**config.mk**
```make
export PLATFORM = asap7
export DESIGN_NAME = mem_stage_pipe_reg
export DESIGN_NICKNAME = d
export VERILOG_FILES = /design/src/rtl/mem_stage_pipe_reg.sv
export SDC_FILE = /design/constraint.sdc
export NUM_CORES = 1
export LEC_CHECK = 0
export BUFFER_PORTS_ARGS = -buffer_cell BUFx2_ASAP7_75t_R
export CORE_MARGIN = 2
export CORE_UTILIZATION = 55
export CORNER = TC
export CTS_CLUSTER_SIZE = 12
export DETAILED_ROUTE_END_ITERATION = 7
export PLACE_DENSITY = 0.86
export SLEW_MARGIN = 20
export SYNTH_ARGS = -nofsm -noshare
export SYNTH_HDL_FRONTEND = slang
export SYNTH_SLANG_ARGS = --single-unit
```
**constraint.sdc**
```tcl
# times in ps, capacitances in fF
create_clock -name clk -period 475 [get_ports clk]
set_clock_uncertainty 20 [all_clocks]
set_input_delay 95 -clock clk [delete_from_list [all_inputs] [get_ports clk]]
set_output_delay 95 -clock clk [all_outputs]
set_load 1 [all_outputs]
```
**src/rtl/mem_stage_pipe_reg.sv**
```systemverilog
`default_nettype none
// ============================================================================
// Module   : mem_stage_pipe_reg
// Brief    : DCACHE->MEM pipeline register for an N-lane pipeline. Carries an
//            opaque per-lane payload plus the dcache read data. A per-lane
//            capture buffer keeps read data that returns while this stage is
//            held so it is not lost. Also counts held cycles (saturating).
// Revision : 1.0 - initial release
// ============================================================================
module mem_stage_pipe_reg #(
  parameter int LANES     = 2,
  parameter int PAYLOAD_W = 160,
  parameter int DATA_W    = 32,
  parameter int STALL_W   = 8,
  parameter int SELF_IDX  = 6,
  parameter int NEXT_IDX  = 7,
  parameter int CNT_W     = 16
) (
  input  logic                       clk,
  input  logic                       rst,
  input  logic [STALL_W-1:0]         stall,
  input  logic                       flush,
  input  logic                       cnt_clr,
  input  logic [LANES-1:0]           in_valid,
  input  logic [LANES*PAYLOAD_W-1:0] in_payload,
  input  logic [LANES*DATA_W-1:0]    in_rdata,
  input  logic [LANES-1:0]           in_rdata_vld,
  output logic [LANES-1:0]           out_valid,
  output logic [LANES*PAYLOAD_W-1:0] out_payload,
  output logic [LANES*DATA_W-1:0]    out_rdata,
  output logic [LANES-1:0]           cap_vld,
  output logic [CNT_W-1:0]           stall_cycles
);

  localparam logic [CNT_W-1:0] C_CNT_MAX = '1;
  localparam logic [CNT_W-1:0] C_CNT_ONE = {{(CNT_W-1){1'b0}}, 1'b1};

  // Stage control derived from the global stall vector
  logic w_hold;
  logic w_bubble;
  logic w_adv;

  // Only two bits of the stall vector matter here; the rest are folded away
  logic w_unused_stall;

  logic [LANES-1:0]           valid_q,   valid_d;
  logic [LANES*PAYLOAD_W-1:0] payload_q, payload_d;
  logic [LANES*DATA_W-1:0]    rdata_q,   rdata_d;
  logic [LANES-1:0]           cap_vld_q, cap_vld_d;
  logic [LANES*DATA_W-1:0]    cap_buf_q, cap_buf_d;
  logic [CNT_W-1:0]           cnt_q,     cnt_d;

  assign w_hold         = stall[SELF_IDX];
  assign w_bubble       = w_hold & ~stall[NEXT_IDX];
  assign w_adv          = ~w_hold;
  assign w_unused_stall = ^stall;

  // Next state of the output register and capture buffers (flush > bubble > adv > hold)
  always_comb begin
    valid_d   = valid_q;
    payload_d = payload_q;
    rdata_d   = rdata_q;
    cap_vld_d = cap_vld_q;
    cap_buf_d = cap_buf_q;
    if (flush) begin
      // Kill every lane; buffer contents are left alone but marked empty
      valid_d   = '0;
      payload_d = '0;
      rdata_d   = '0;
      cap_vld_d = '0;
    end else if (w_adv) begin
      // No masking by in_valid: payload and data are registered as presented
      valid_d   = in_valid;
      payload_d = in_payload;
      for (int i = 0; i < LANES; i++) begin
        rdata_d[i*DATA_W +: DATA_W] = cap_vld_q[i] ? cap_buf_q[i*DATA_W +: DATA_W]
                                                   : in_rdata[i*DATA_W +: DATA_W];
      end
      cap_vld_d = '0;
    end else begin
      // Held: downstream gets a NOP only when it is itself free to move
      if (w_bubble) begin
        valid_d   = '0;
        payload_d = '0;
        rdata_d   = '0;
      end
      // First returning beat of the stall is kept, later beats are dropped
      for (int i = 0; i < LANES; i++) begin
        if (!cap_vld_q[i] && in_rdata_vld[i]) begin
          cap_buf_d[i*DATA_W +: DATA_W] = in_rdata[i*DATA_W +: DATA_W];
          cap_vld_d[i]                  = 1'b1;
        end
      end
    end
  end

  // Next state of the saturating held-cycle counter; clear beats increment
  always_comb begin
    cnt_d = cnt_q;
    if (cnt_clr) begin
      cnt_d = '0;
    end else if (w_hold && (cnt_q != C_CNT_MAX)) begin
      cnt_d = cnt_q + C_CNT_ONE;
    end
  end

  // State registers; reset also discards any pending capture
  always_ff @(posedge clk) begin
    if (rst) begin
      valid_q   <= '0;
      payload_q <= '0;
      rdata_q   <= '0;
      cap_vld_q <= '0;
      cap_buf_q <= '0;
      cnt_q     <= '0;
    end else begin
      valid_q   <= valid_d;
      payload_q <= payload_d;
      rdata_q   <= rdata_d;
      cap_vld_q <= cap_vld_d;
      cap_buf_q <= cap_buf_d;
      cnt_q     <= cnt_d;
    end
  end

  assign out_valid    = valid_q;
  assign out_payload  = payload_q;
  assign out_rdata    = rdata_q;
  assign cap_vld      = cap_vld_q;
  assign stall_cycles = cnt_q;

endmodule
`default_nettype wire

```
# After elaboration in Yosys (flattened, before gate mapping)
# Cells that the tools add are included.
# classes
add_sub_neg	1
n_eq_ne	2
muxes	8
n_bitwise	4
n_reduce_logical	10
# ops
op	n
$mux 320	2
$mux 64	2
$mux 32	2
$add 16x1->16 const B	1
$ne 16x16->1 const B	1
$reduce_and 3->1	2
$mux 2	2
$reduce_or 2->1	2
$logic_and 1x1->1	3
$not 1->1	3
$reduce_or 3->1	1
$logic_not 1->1	2
$ne 2x1->1 const B	1
$and 1x1->1	1
# totals
reg_bits	468
in_bits	400
out_inout_bits	404
elab_cells	33

# Logic depth before layout (Yosys ltp)
# Gate-level depths: netlist of run 1.
# depth
word_depth	4
mapped_depth	7
depth_no_buf	4

# Least setup slack after synthesis of run 1
# OpenSTA, ideal clock, no wires.
# synth_timing
kind	input to register
from	input stall[6]
to	register cap_buf_q[10]
setup_ps	20.1
arrival_time_ps	257.1
required_ps	434.9
setup_slack_ps	177.8
cell_stages	7
n_path_buf	3
path_cell_list	BUFx4f -> INVx4 -> OR4x1 -> BUFx3 -> BUFx4f -> NAND2x1 -> OA211x2
# synth_via
elab_chain_cells	1
# synth_rtl
item	line_no	source
start, declared	21	input logic [STALL_W-1:0] stall,
$reduce_and 3->1 (no source line)	n/a	
end signal, assigned	121	cap_buf_q <= cap_buf_d;
end, declared	50	logic [LANES*DATA_W-1:0] cap_buf_q, cap_buf_d;
# Every way passes these cells.
# A chain may end at the register's enable or synchronous reset.

# Final worst setup path of run 1
# layout_timing
from	register cap_vld_q[0] (netlist: cap_vld[0])
to	output cap_vld[0]
# layout_lines
item	line_no	source
start, declared	49	logic [LANES-1:0] cap_vld_q, cap_vld_d;
start signal, assigned	120	cap_vld_q <= cap_vld_d;
end, declared	31	output logic [LANES-1:0] cap_vld,
# No word-level cell between the ends.

==> impl_metrics.ini, run 1 <==
[status]
status = completed

[logic_synthesis]
avgSynthCellArea_um2 = 0.120
ys_seq_area_frac = 0.454
syn_area_um2 = 301
synth_xor_area_frac = 0
ys_ff_latch = 468
synth_compound_area_frac = 0.176
ys_types = 26
synth_comb_area_leader = simple AND/OR/NAND/NOR gates
yosys.area_share.adder = 0
synthSimpleGateAreaFrac = 0.257
yosys_warnings = 1
synth_cells = 2509
syn-num-nets = 2909

[final_layout]
fillers = 2579
instances_no_fill = 3341
multi_input_area_um2 = 130
design_area_um2 = 367
drive_gt1_frac = 0.445
seq_area_um2 = 136
n_antenna_cell = 0
utilization = 0.686
area_growth_pct = 22.0
fin_nets = 3572

[sta]
setup_tns_ps = 0
max_freq_mhz = 2350
finalHoldViolations = 0
worst_pin_slew_ps = 273
rsz0062_at_grt = false
hold_ws_ps = 12.5
maxSlewViolCount = 0
final-setup-viol-count = 0
fin_crit_sh = 0.895
fin_crit_ps = 425
relSlewSlack = 0.146
fin_ws_ps = 49.7

[clock_network]
postCtsHoldBufs = 0
path_clk_slew_ps = 14
cts_buffers = 44
clock-root-buffer = BUFx8
clock_sinks = 468
cts_buffer_depth = 3
cts_tree = built
cts_setup_buffers = 0
ctsResizeCount = 0
htreeDepth = 2
clk_latency_ps = 94

[power]
power_mw = 2.60
power_density_nw_per_um2 = 7080
ir_worst_vdd_mv = 2.84
power.leakage_nw = 365

[grt]
grt_max_degree = 170
track_usage = 0.141
grt_pass1_wl_um = 13500
grt_pass1_vias = 22700
overflow = 0

[detailed_routing]
wirelength_um = 9240
firstDrtPassIters = 4
wl_per_cell_um = 2.77
wl_m4_um = 1720
via_per_inst = 7.46
ant_nets = 0
wl_m2_um = 2680
via_count = 24900
wl_m3_um = 3900
drt_iter0_markers = 794
post-route-drc-count = 0

[die]
start_util = 0.563
die_x_um = 27.4
core_area_um2 = 534
die_y_um = 27.4
ios = 804
rows = 85
dieArea_um2 = 750

[placed_design]
place_congestion = 0.626
dpl.cell_count = 3295
dp_hpwl_um = 6880
place_area_um2 = 353
place_ws_ps = 64.2
numPortBuffers = 797

[flow_run]
cap_viol_max_count = 0

[critical_path]
crit_path_start_kind = flop
crit_buf_inv = 3
critPathSlowestCell = BUFx3
worst_ep_arrival_time_ps = 310
slowest_delay_ps = 81
path_cells = INVx2 -> BUFx3 -> BUFx2
cp.required_ps = 360
worstSetupPathType = flop to primary output
end_kind = primary output
critPathMaxFanout = 66
crit_family = buffers and inverters

[hold_path]
hp-class = primary input to flop
## registers in the layout, indices dropped and copies added (netlist names)
| name | count |
|---|---|
| out_payload | 320 |
| cap_buf_q | 64 |
| out_rdata | 64 |
| stall_cycles | 16 |
| cap_vld | 2 |
| out_valid | 2 |
## logic make-up (layout without fill, tap and decap cells)
family          count (synthesis)  in the layout
flops                         468            468
compound gates                543            543
simple gates                  878            878
buf+inv                       620           1282
## where the power goes
group,switching [mW],internal [mW]
clock,0.428,0.608
combinational,0.156,0.166
sequential,0.0155,1.22
total,0.599,2.00
## path summary, 6_finish.rpt
kind	cells after the start	end	slack, ps	startpoint
worst max-delay path	3	cap_vld[0]	50	cap_vld[0]
worst min-delay path	2	cap_buf_q[16]	13	in_rdata[16]
worst max register to register	5	out_rdata[54]	162	cap_vld[1]
worst min register to register	1	stall_cycles[15]	37	stall_cycles[15]
## layout by cell type, fill, tap and decap left out, types with 4 or more instances in the layout
cell	netlist	routed
BUFx2	196	795
DFFHQNx1	468	468
INVx1	409	407
AND3x1	392	392
AO21x1	329	329
AND2x2	323	323
OA211x2	135	135
NAND2x1	130	130
OA21x2	72	72
BUFx16f	0	40
BUFx3	5	15
OR3x1	9	9
OR4x1	8	8
BUFx8	0	7
BUFx6f	4	7
NOR2x1	4	4
OR2x2	4	4
NOR3x1	4	4
BUFx24	0	4
BUFx10	0	4
## cells in the mapped netlist
cell,number,area (um2)
OA21x2,72,7.35
AOI211x1,2,0.350
OAI21x1,2,0.233
NAND2x1,130,11.4
OR3x1,9,0.787
AND4x1,1,0.102
NOR2x1,4,0.350
AO31x2,1,0.233
AND3x1,392,34.3
BUFx2,196,14.3
OA211x2,135,15.7
AND2x2,323,28.3
OR5x1,1,0.117
BUFx3,5,0.437
AO21x1,329,28.8
OR3x2,1,0.102
OR2x2,4,0.350
AOI21x1,2,0.233
OR4x1,8,0.816
DFFHQNx1,468,136
INVx4,1,0.0875
BUFx6f,4,0.583
BUFx4f,5,0.583
NOR3x1,4,0.642
INVx1,409,17.9
AND5x1,1,0.117
## final cells by class
class,instances,share of cell area
well taps,170,0.0135
inverters,410,0.0494
clock buffers,45,0.0374
repair buffers,827,0.172
flip-flops and latches,468,0.372
multi-input cells,1421,0.355
## metal layers
metal / vias up / global-route usage / part of all wire
M1: 9341 / - / -
M2: 12700 / 0.260 / 0.29
M3: 2259 / 0.254 / 0.42
M4: 604 / 0.108 / 0.19
M5: 14 / 0.0817 / 0.10
M6: 2 / 0 / 0.00032
M7: - / 0 / 0
Note: power is estimated with default switching activity, not from simulation.
==> inputs of run 2 (changes only) <==
CORE_AREA = 1 1 26.7 26.9   (was default)
CORE_MARGIN = default   (was 2)
CORE_UTILIZATION = default   (was 55)
DIE_AREA = 0 0 27.7 27.9   (was default)
PLACE_DENSITY = 0.74   (was 0.86)
RECOVER_POWER = 100   (was default)
==> impl_metrics.ini, run 2 (synthesis gave the netlist of run 1 again) <==
[placed_design]
place_congestion = 0.601
numPortBuffers = 797
dp_hpwl_um = 6120
dpl.cell_count = 3368
place_ws_ps = 65.1

[flow_run]
cap_viol_max_count = 0

[die]
die_x_um = 27.7
dieArea_um2 = 773
die_y_um = 27.9
core_area_um2 = 658
rows = 95
ios = 804
start_util = 0.457

[final_layout]
seq_area_um2 = 136
fin_nets = 3577
area_growth_pct = 22.4
n_antenna_cell = 0
drive_gt1_frac = 0.446
layout_common_cells = BUFx2 (806), DFFHQNx1 (468), INVx1 (408), AND3x1 (392), AO21x1 (329)
multi_input_area_um2 = 130
layout_commonest_cell = BUFx2
fillers = 3415
utilization = 0.559
largest_reg_flops = 320
instances_no_fill = 3416

[clock_network]
clock_sinks = 468
clock-root-buffer = BUFx8
cts_setup_buffers = 0
cts_buffer_depth = 3
cts_tree = built
cts_buffers = 44
clk_latency_ps = 96
postCtsHoldBufs = 0
path_clk_slew_ps = 13
htreeDepth = 2
ctsResizeCount = 0

[sta]
worst_pin_slew_ps = 454
fin_ws_ps = 56.7
fin_crit_ps = 418
relSlewSlack = -0.418
rsz0062_at_grt = false
finalHoldViolations = 0
max_freq_mhz = 2390
setup_tns_ps = 0
maxSlewViolCount = 222
final-setup-viol-count = 0
fin_crit_sh = 0.881

[critical_path]
critPathMaxFanout = 115
cp.required_ps = 533
worst_ep_arrival_time_ps = 477
crit_path_start_kind = primary input
worstSetupPathType = primary input to flop
worstRegToRegCells = 5
end_kind = flop
r2r_end = cap_buf_q[53]
r2r-start = cap_vld[1]
rrSetupSlack_ps = 77

[power]
switching_share = 0.233
power_density_nw_per_um2 = 7080
power.switching_uw = 606
p_int_mw = 2.00
pwr-share-clk = 0.403
combinationalPowerShare = 0.122
power.leakage_nw = 363
p_seq_frac = 0.475
ir_worst_vdd_mv = 3.26

[grt]
grt_max_degree = 116
track_usage = 0.125
overflow = 0
grt_pass1_wl_um = 12300
grt_pass1_vias = 22600

[detailed_routing]
via_per_inst = 7.14
wl_per_cell_um = 2.48
wirelength_um = 8470
via_count = 24400
post-route-drc-count = 0
ant_nets = 0
firstDrtPassIters = 4
drt_iter0_markers = 689

[status]
status = finished, violations left
violations = max-slew violations

[hold_path]
hold_path_depth = 2
hp-class = primary input to flop
worst_hold_path.endpoint = cap_buf_q[41]
hold_path.startpoint = in_rdata[41]
## run 2: cell type report
type,instances,share of cell area
inverter,410,0.0492
timing repair buffer,832,0.169
clock inverter,2,0.000792
multi-input combinational,1421,0.354
tap,238,0.0189
clock buffer,45,0.0372
sequential,468,0.371
## run 2: how the worst max path moves through the flow
stage | start | to | slack, ps | cells past startpoint
after CTS | cap_vld[0] | cap_vld[0] | 93 | 2
final | stall[6] | out_payload[17] | 57 | 5
after floorplan | stall[6] | cap_buf_q[10] | 178 | 7
after global placement | stall[6] | cap_buf_q[18] | 63 | 6
after detailed placement | stall[6] | cap_buf_q[20] | 65 | 6
after global routing | stall[6] | out_payload[17] | 49 | 5
## run 2: power groups by stage
stage | clock, mW | combinational [mW] | sequential, mW
floorplan | 0 | 0.210 | 1.27
global placement | 0 | 0.311 | 1.27
detailed placement | 0 | 0.314 | 1.27
CTS | 1.06 | 0.316 | 1.24
global route | 1.09 | 0.331 | 1.24
finish | 1.05 | 0.317 | 1.24
## run 2: per-stage QoR
step / power, mW / hold slack, ps / instance area, um2
6_report: 2.60 / 11.1 / 368
3_3_place_gp: 1.58 / 38.1 / 354
5_1_grt: 2.66 / 4.32 / 368
4_1_cts: 2.61 / 4.30 / 368
2_1_floorplan: 1.48 / 34.3 / 301
3_5_place_dp: 1.58 / 39.6 / 354
## run 2: worst max-delay path, stage by stage
cell and delay [ps]:
BUFx8 30, BUFx2 180, AND3x1 67, AO21x1 20, AND2x2 21
## run 2: routing by layer
layer,global-route usage,wire [um],vias to the layer above,part of all wire
M7,0,0,-,0
M6,0,0,0,0
M5,0.0626,826,8,0.098
M4,0.0715,1360,610,0.16
M3,0.228,3540,1921,0.42
M2,0.257,2740,12500,0.32
M1,-,-,9353,-
==> inputs of run 3 (changes only) <==
==> constraint.sdc (replaced) <==
# times in ps, capacitances in fF
create_clock -name clk -period 475 [get_ports clk]
set_clock_uncertainty 20 [all_clocks]
set_input_delay 47.5 -clock clk [delete_from_list [all_inputs] [get_ports clk]]
set_output_delay 47.5 -clock clk [all_outputs]
set_load 1 [all_outputs]
==> impl_metrics.ini, run 3 (synthesis gave the netlist of run 1 again) <==
[final_layout]
fin_nets = 4563
multi_input_area_um2 = 130
largest_reg_flops = 320
fillers = 2678
seq_area_um2 = 136
area_growth_pct = 46.2
n_antenna_cell = 0
layout_common_cells = BUFx2 (1795), DFFHQNx1 (468), INVx1 (408), AND3x1 (392), AO21x1 (329)
layout_commonest_cell = BUFx2
drive_gt1_frac = 0.577

[status]
status = finished, violations left
violations = max-slew violations

[detailed_routing]
via_count = 30600
wirelength_um = 10400
via_per_inst = 6.95
ant_nets = 0
firstDrtPassIters = 4
wl_per_cell_um = 2.36
drt_iter0_markers = 774
post-route-drc-count = 0

[clock_network]
clk_latency_ps = 96
postCtsHoldBufs = 683
htreeDepth = 2
clock-root-buffer = BUFx8
path_clk_slew_ps = 12
ctsResizeCount = 0
cts_buffers = 44
clock_sinks = 468
cts_buffer_depth = 3
cts_setup_buffers = 0
cts_tree = built

[critical_path]
worstRegToRegCells = 6
critPathSlowestCell = BUFx2
crit_buf_inv = 3
rrSetupSlack_ps = 106
r2r_end = cap_buf_q[49]
slowest_delay_ps = 166
worstSetupPathType = primary input to flop
worst_ep_arrival_time_ps = 483
path_cells = BUFx2 -> BUFx2 -> AND3x1 -> AO21x1 -> BUFx2 -> AND2x2
critPathMaxFanout = 105
crit_family = buffers and inverters
crit_top_cell = BUFx2
worstSetupStartpoint = stall[7]
crit_path_start_kind = primary input
cp.required_ps = 531
r2r-start = cap_vld[1]
end_kind = flop

[grt]
grt_pass1_wl_um = 14400
overflow = 0
track_usage = 0.144
grt_max_degree = 136
grt_pass1_vias = 26800

[power]
pwr-share-clk = 0.380
p_seq_frac = 0.449
power_density_nw_per_um2 = 6280
power_mw = 2.76
ir_worst_vdd_mv = 3.48
switching_share = 0.239
power.leakage_nw = 434
p_int_mw = 2.10
combinationalPowerShare = 0.171
power.switching_uw = 659

[sta]
relSlewSlack = -0.659
maxSlewViolCount = 333
fin_crit_ps = 427
setup_tns_ps = 0
hold_ws_ps = 5.39
final-setup-viol-count = 0
fin_crit_sh = 0.899
rsz0062_at_grt = false
max_freq_mhz = 2340
worst_pin_slew_ps = 531
finalHoldViolations = 0

[die]
ios = 804
die_y_um = 27.9
die_x_um = 27.7
core_area_um2 = 658
rows = 95
start_util = 0.457
dieArea_um2 = 773

[hold_path]
hold_path.startpoint = in_payload[88]
worst_hold_path.endpoint = out_payload[88]
hold_path_depth = 5
hp-class = primary input to flop

[placed_design]
dp_hpwl_um = 6100
numPortBuffers = 797
place_congestion = 0.606

[flow_run]
cap_viol_max_count = 0
==> run 3: how the worst max path moves through the flow <==
stage | end | slack [ps] | cells past startpoint
after floorplan | stall_cycles[0] | 222 | 4
after global placement | cap_buf_q[16] | 152 | 6
after detailed placement | cap_buf_q[18] | 151 | 6
after CTS | cap_vld[1] | 96 | 3
after global routing | out_payload[152] | 53 | 6
final | out_payload[152] | 48 | 6
==> run 3: power by group through the flow <==
stage | clock network, mW | registers (mW) | logic [mW]
final | 1.05 | 1.24 | 0.473
after global routing | 1.08 | 1.24 | 0.489
after CTS | 1.04 | 1.24 | 0.412
after detailed placement | 0 | 1.27 | 0.313
after global placement | 0 | 1.27 | 0.311
after floorplan | 0 | 1.27 | 0.210
==> run 3: layout make-up <==
cell class,instances,area share
clock buffers,45,0.0312
inverters,410,0.0412
multi-input cells,1421,0.296
flip-flops and latches,468,0.311
well taps,238,0.0158
repair buffers,1818,0.305
==> run 3: stage by stage <==
step                      instance area [um2]  instances  utilization  worst slack [ps]
after floorplan                           301       2509            -               222
after detailed placement                  354       3365        0.538               151
after CTS                                 417       4093        0.634              95.9
after global routing                      439       4400        0.668              52.5
final                                     439       4400        0.668              48.0
after global placement                    354       3365        0.538               152
==> run 3: layer usage <==
| layer | vias up | track usage | wire [um] |
|---|---|---|---|
| M2 | 15400 | 0.290 | 2940 |
| M1 | 11300 | - | - |
| M7 | - | 0 | 2 |
| M6 | 4 | 0 | 11 |
| M5 | 12 | 0.0576 | 746 |
| M4 | 722 | 0.0714 | 1760 |
| M3 | 3090 | 0.290 | 4940 |
==> run 3: tightest hold or removal path: stages <==
cell	delay [ps]
BUFx2	15
BUFx2	17
BUFx2	17
AO21x1	18
AND2x2	18
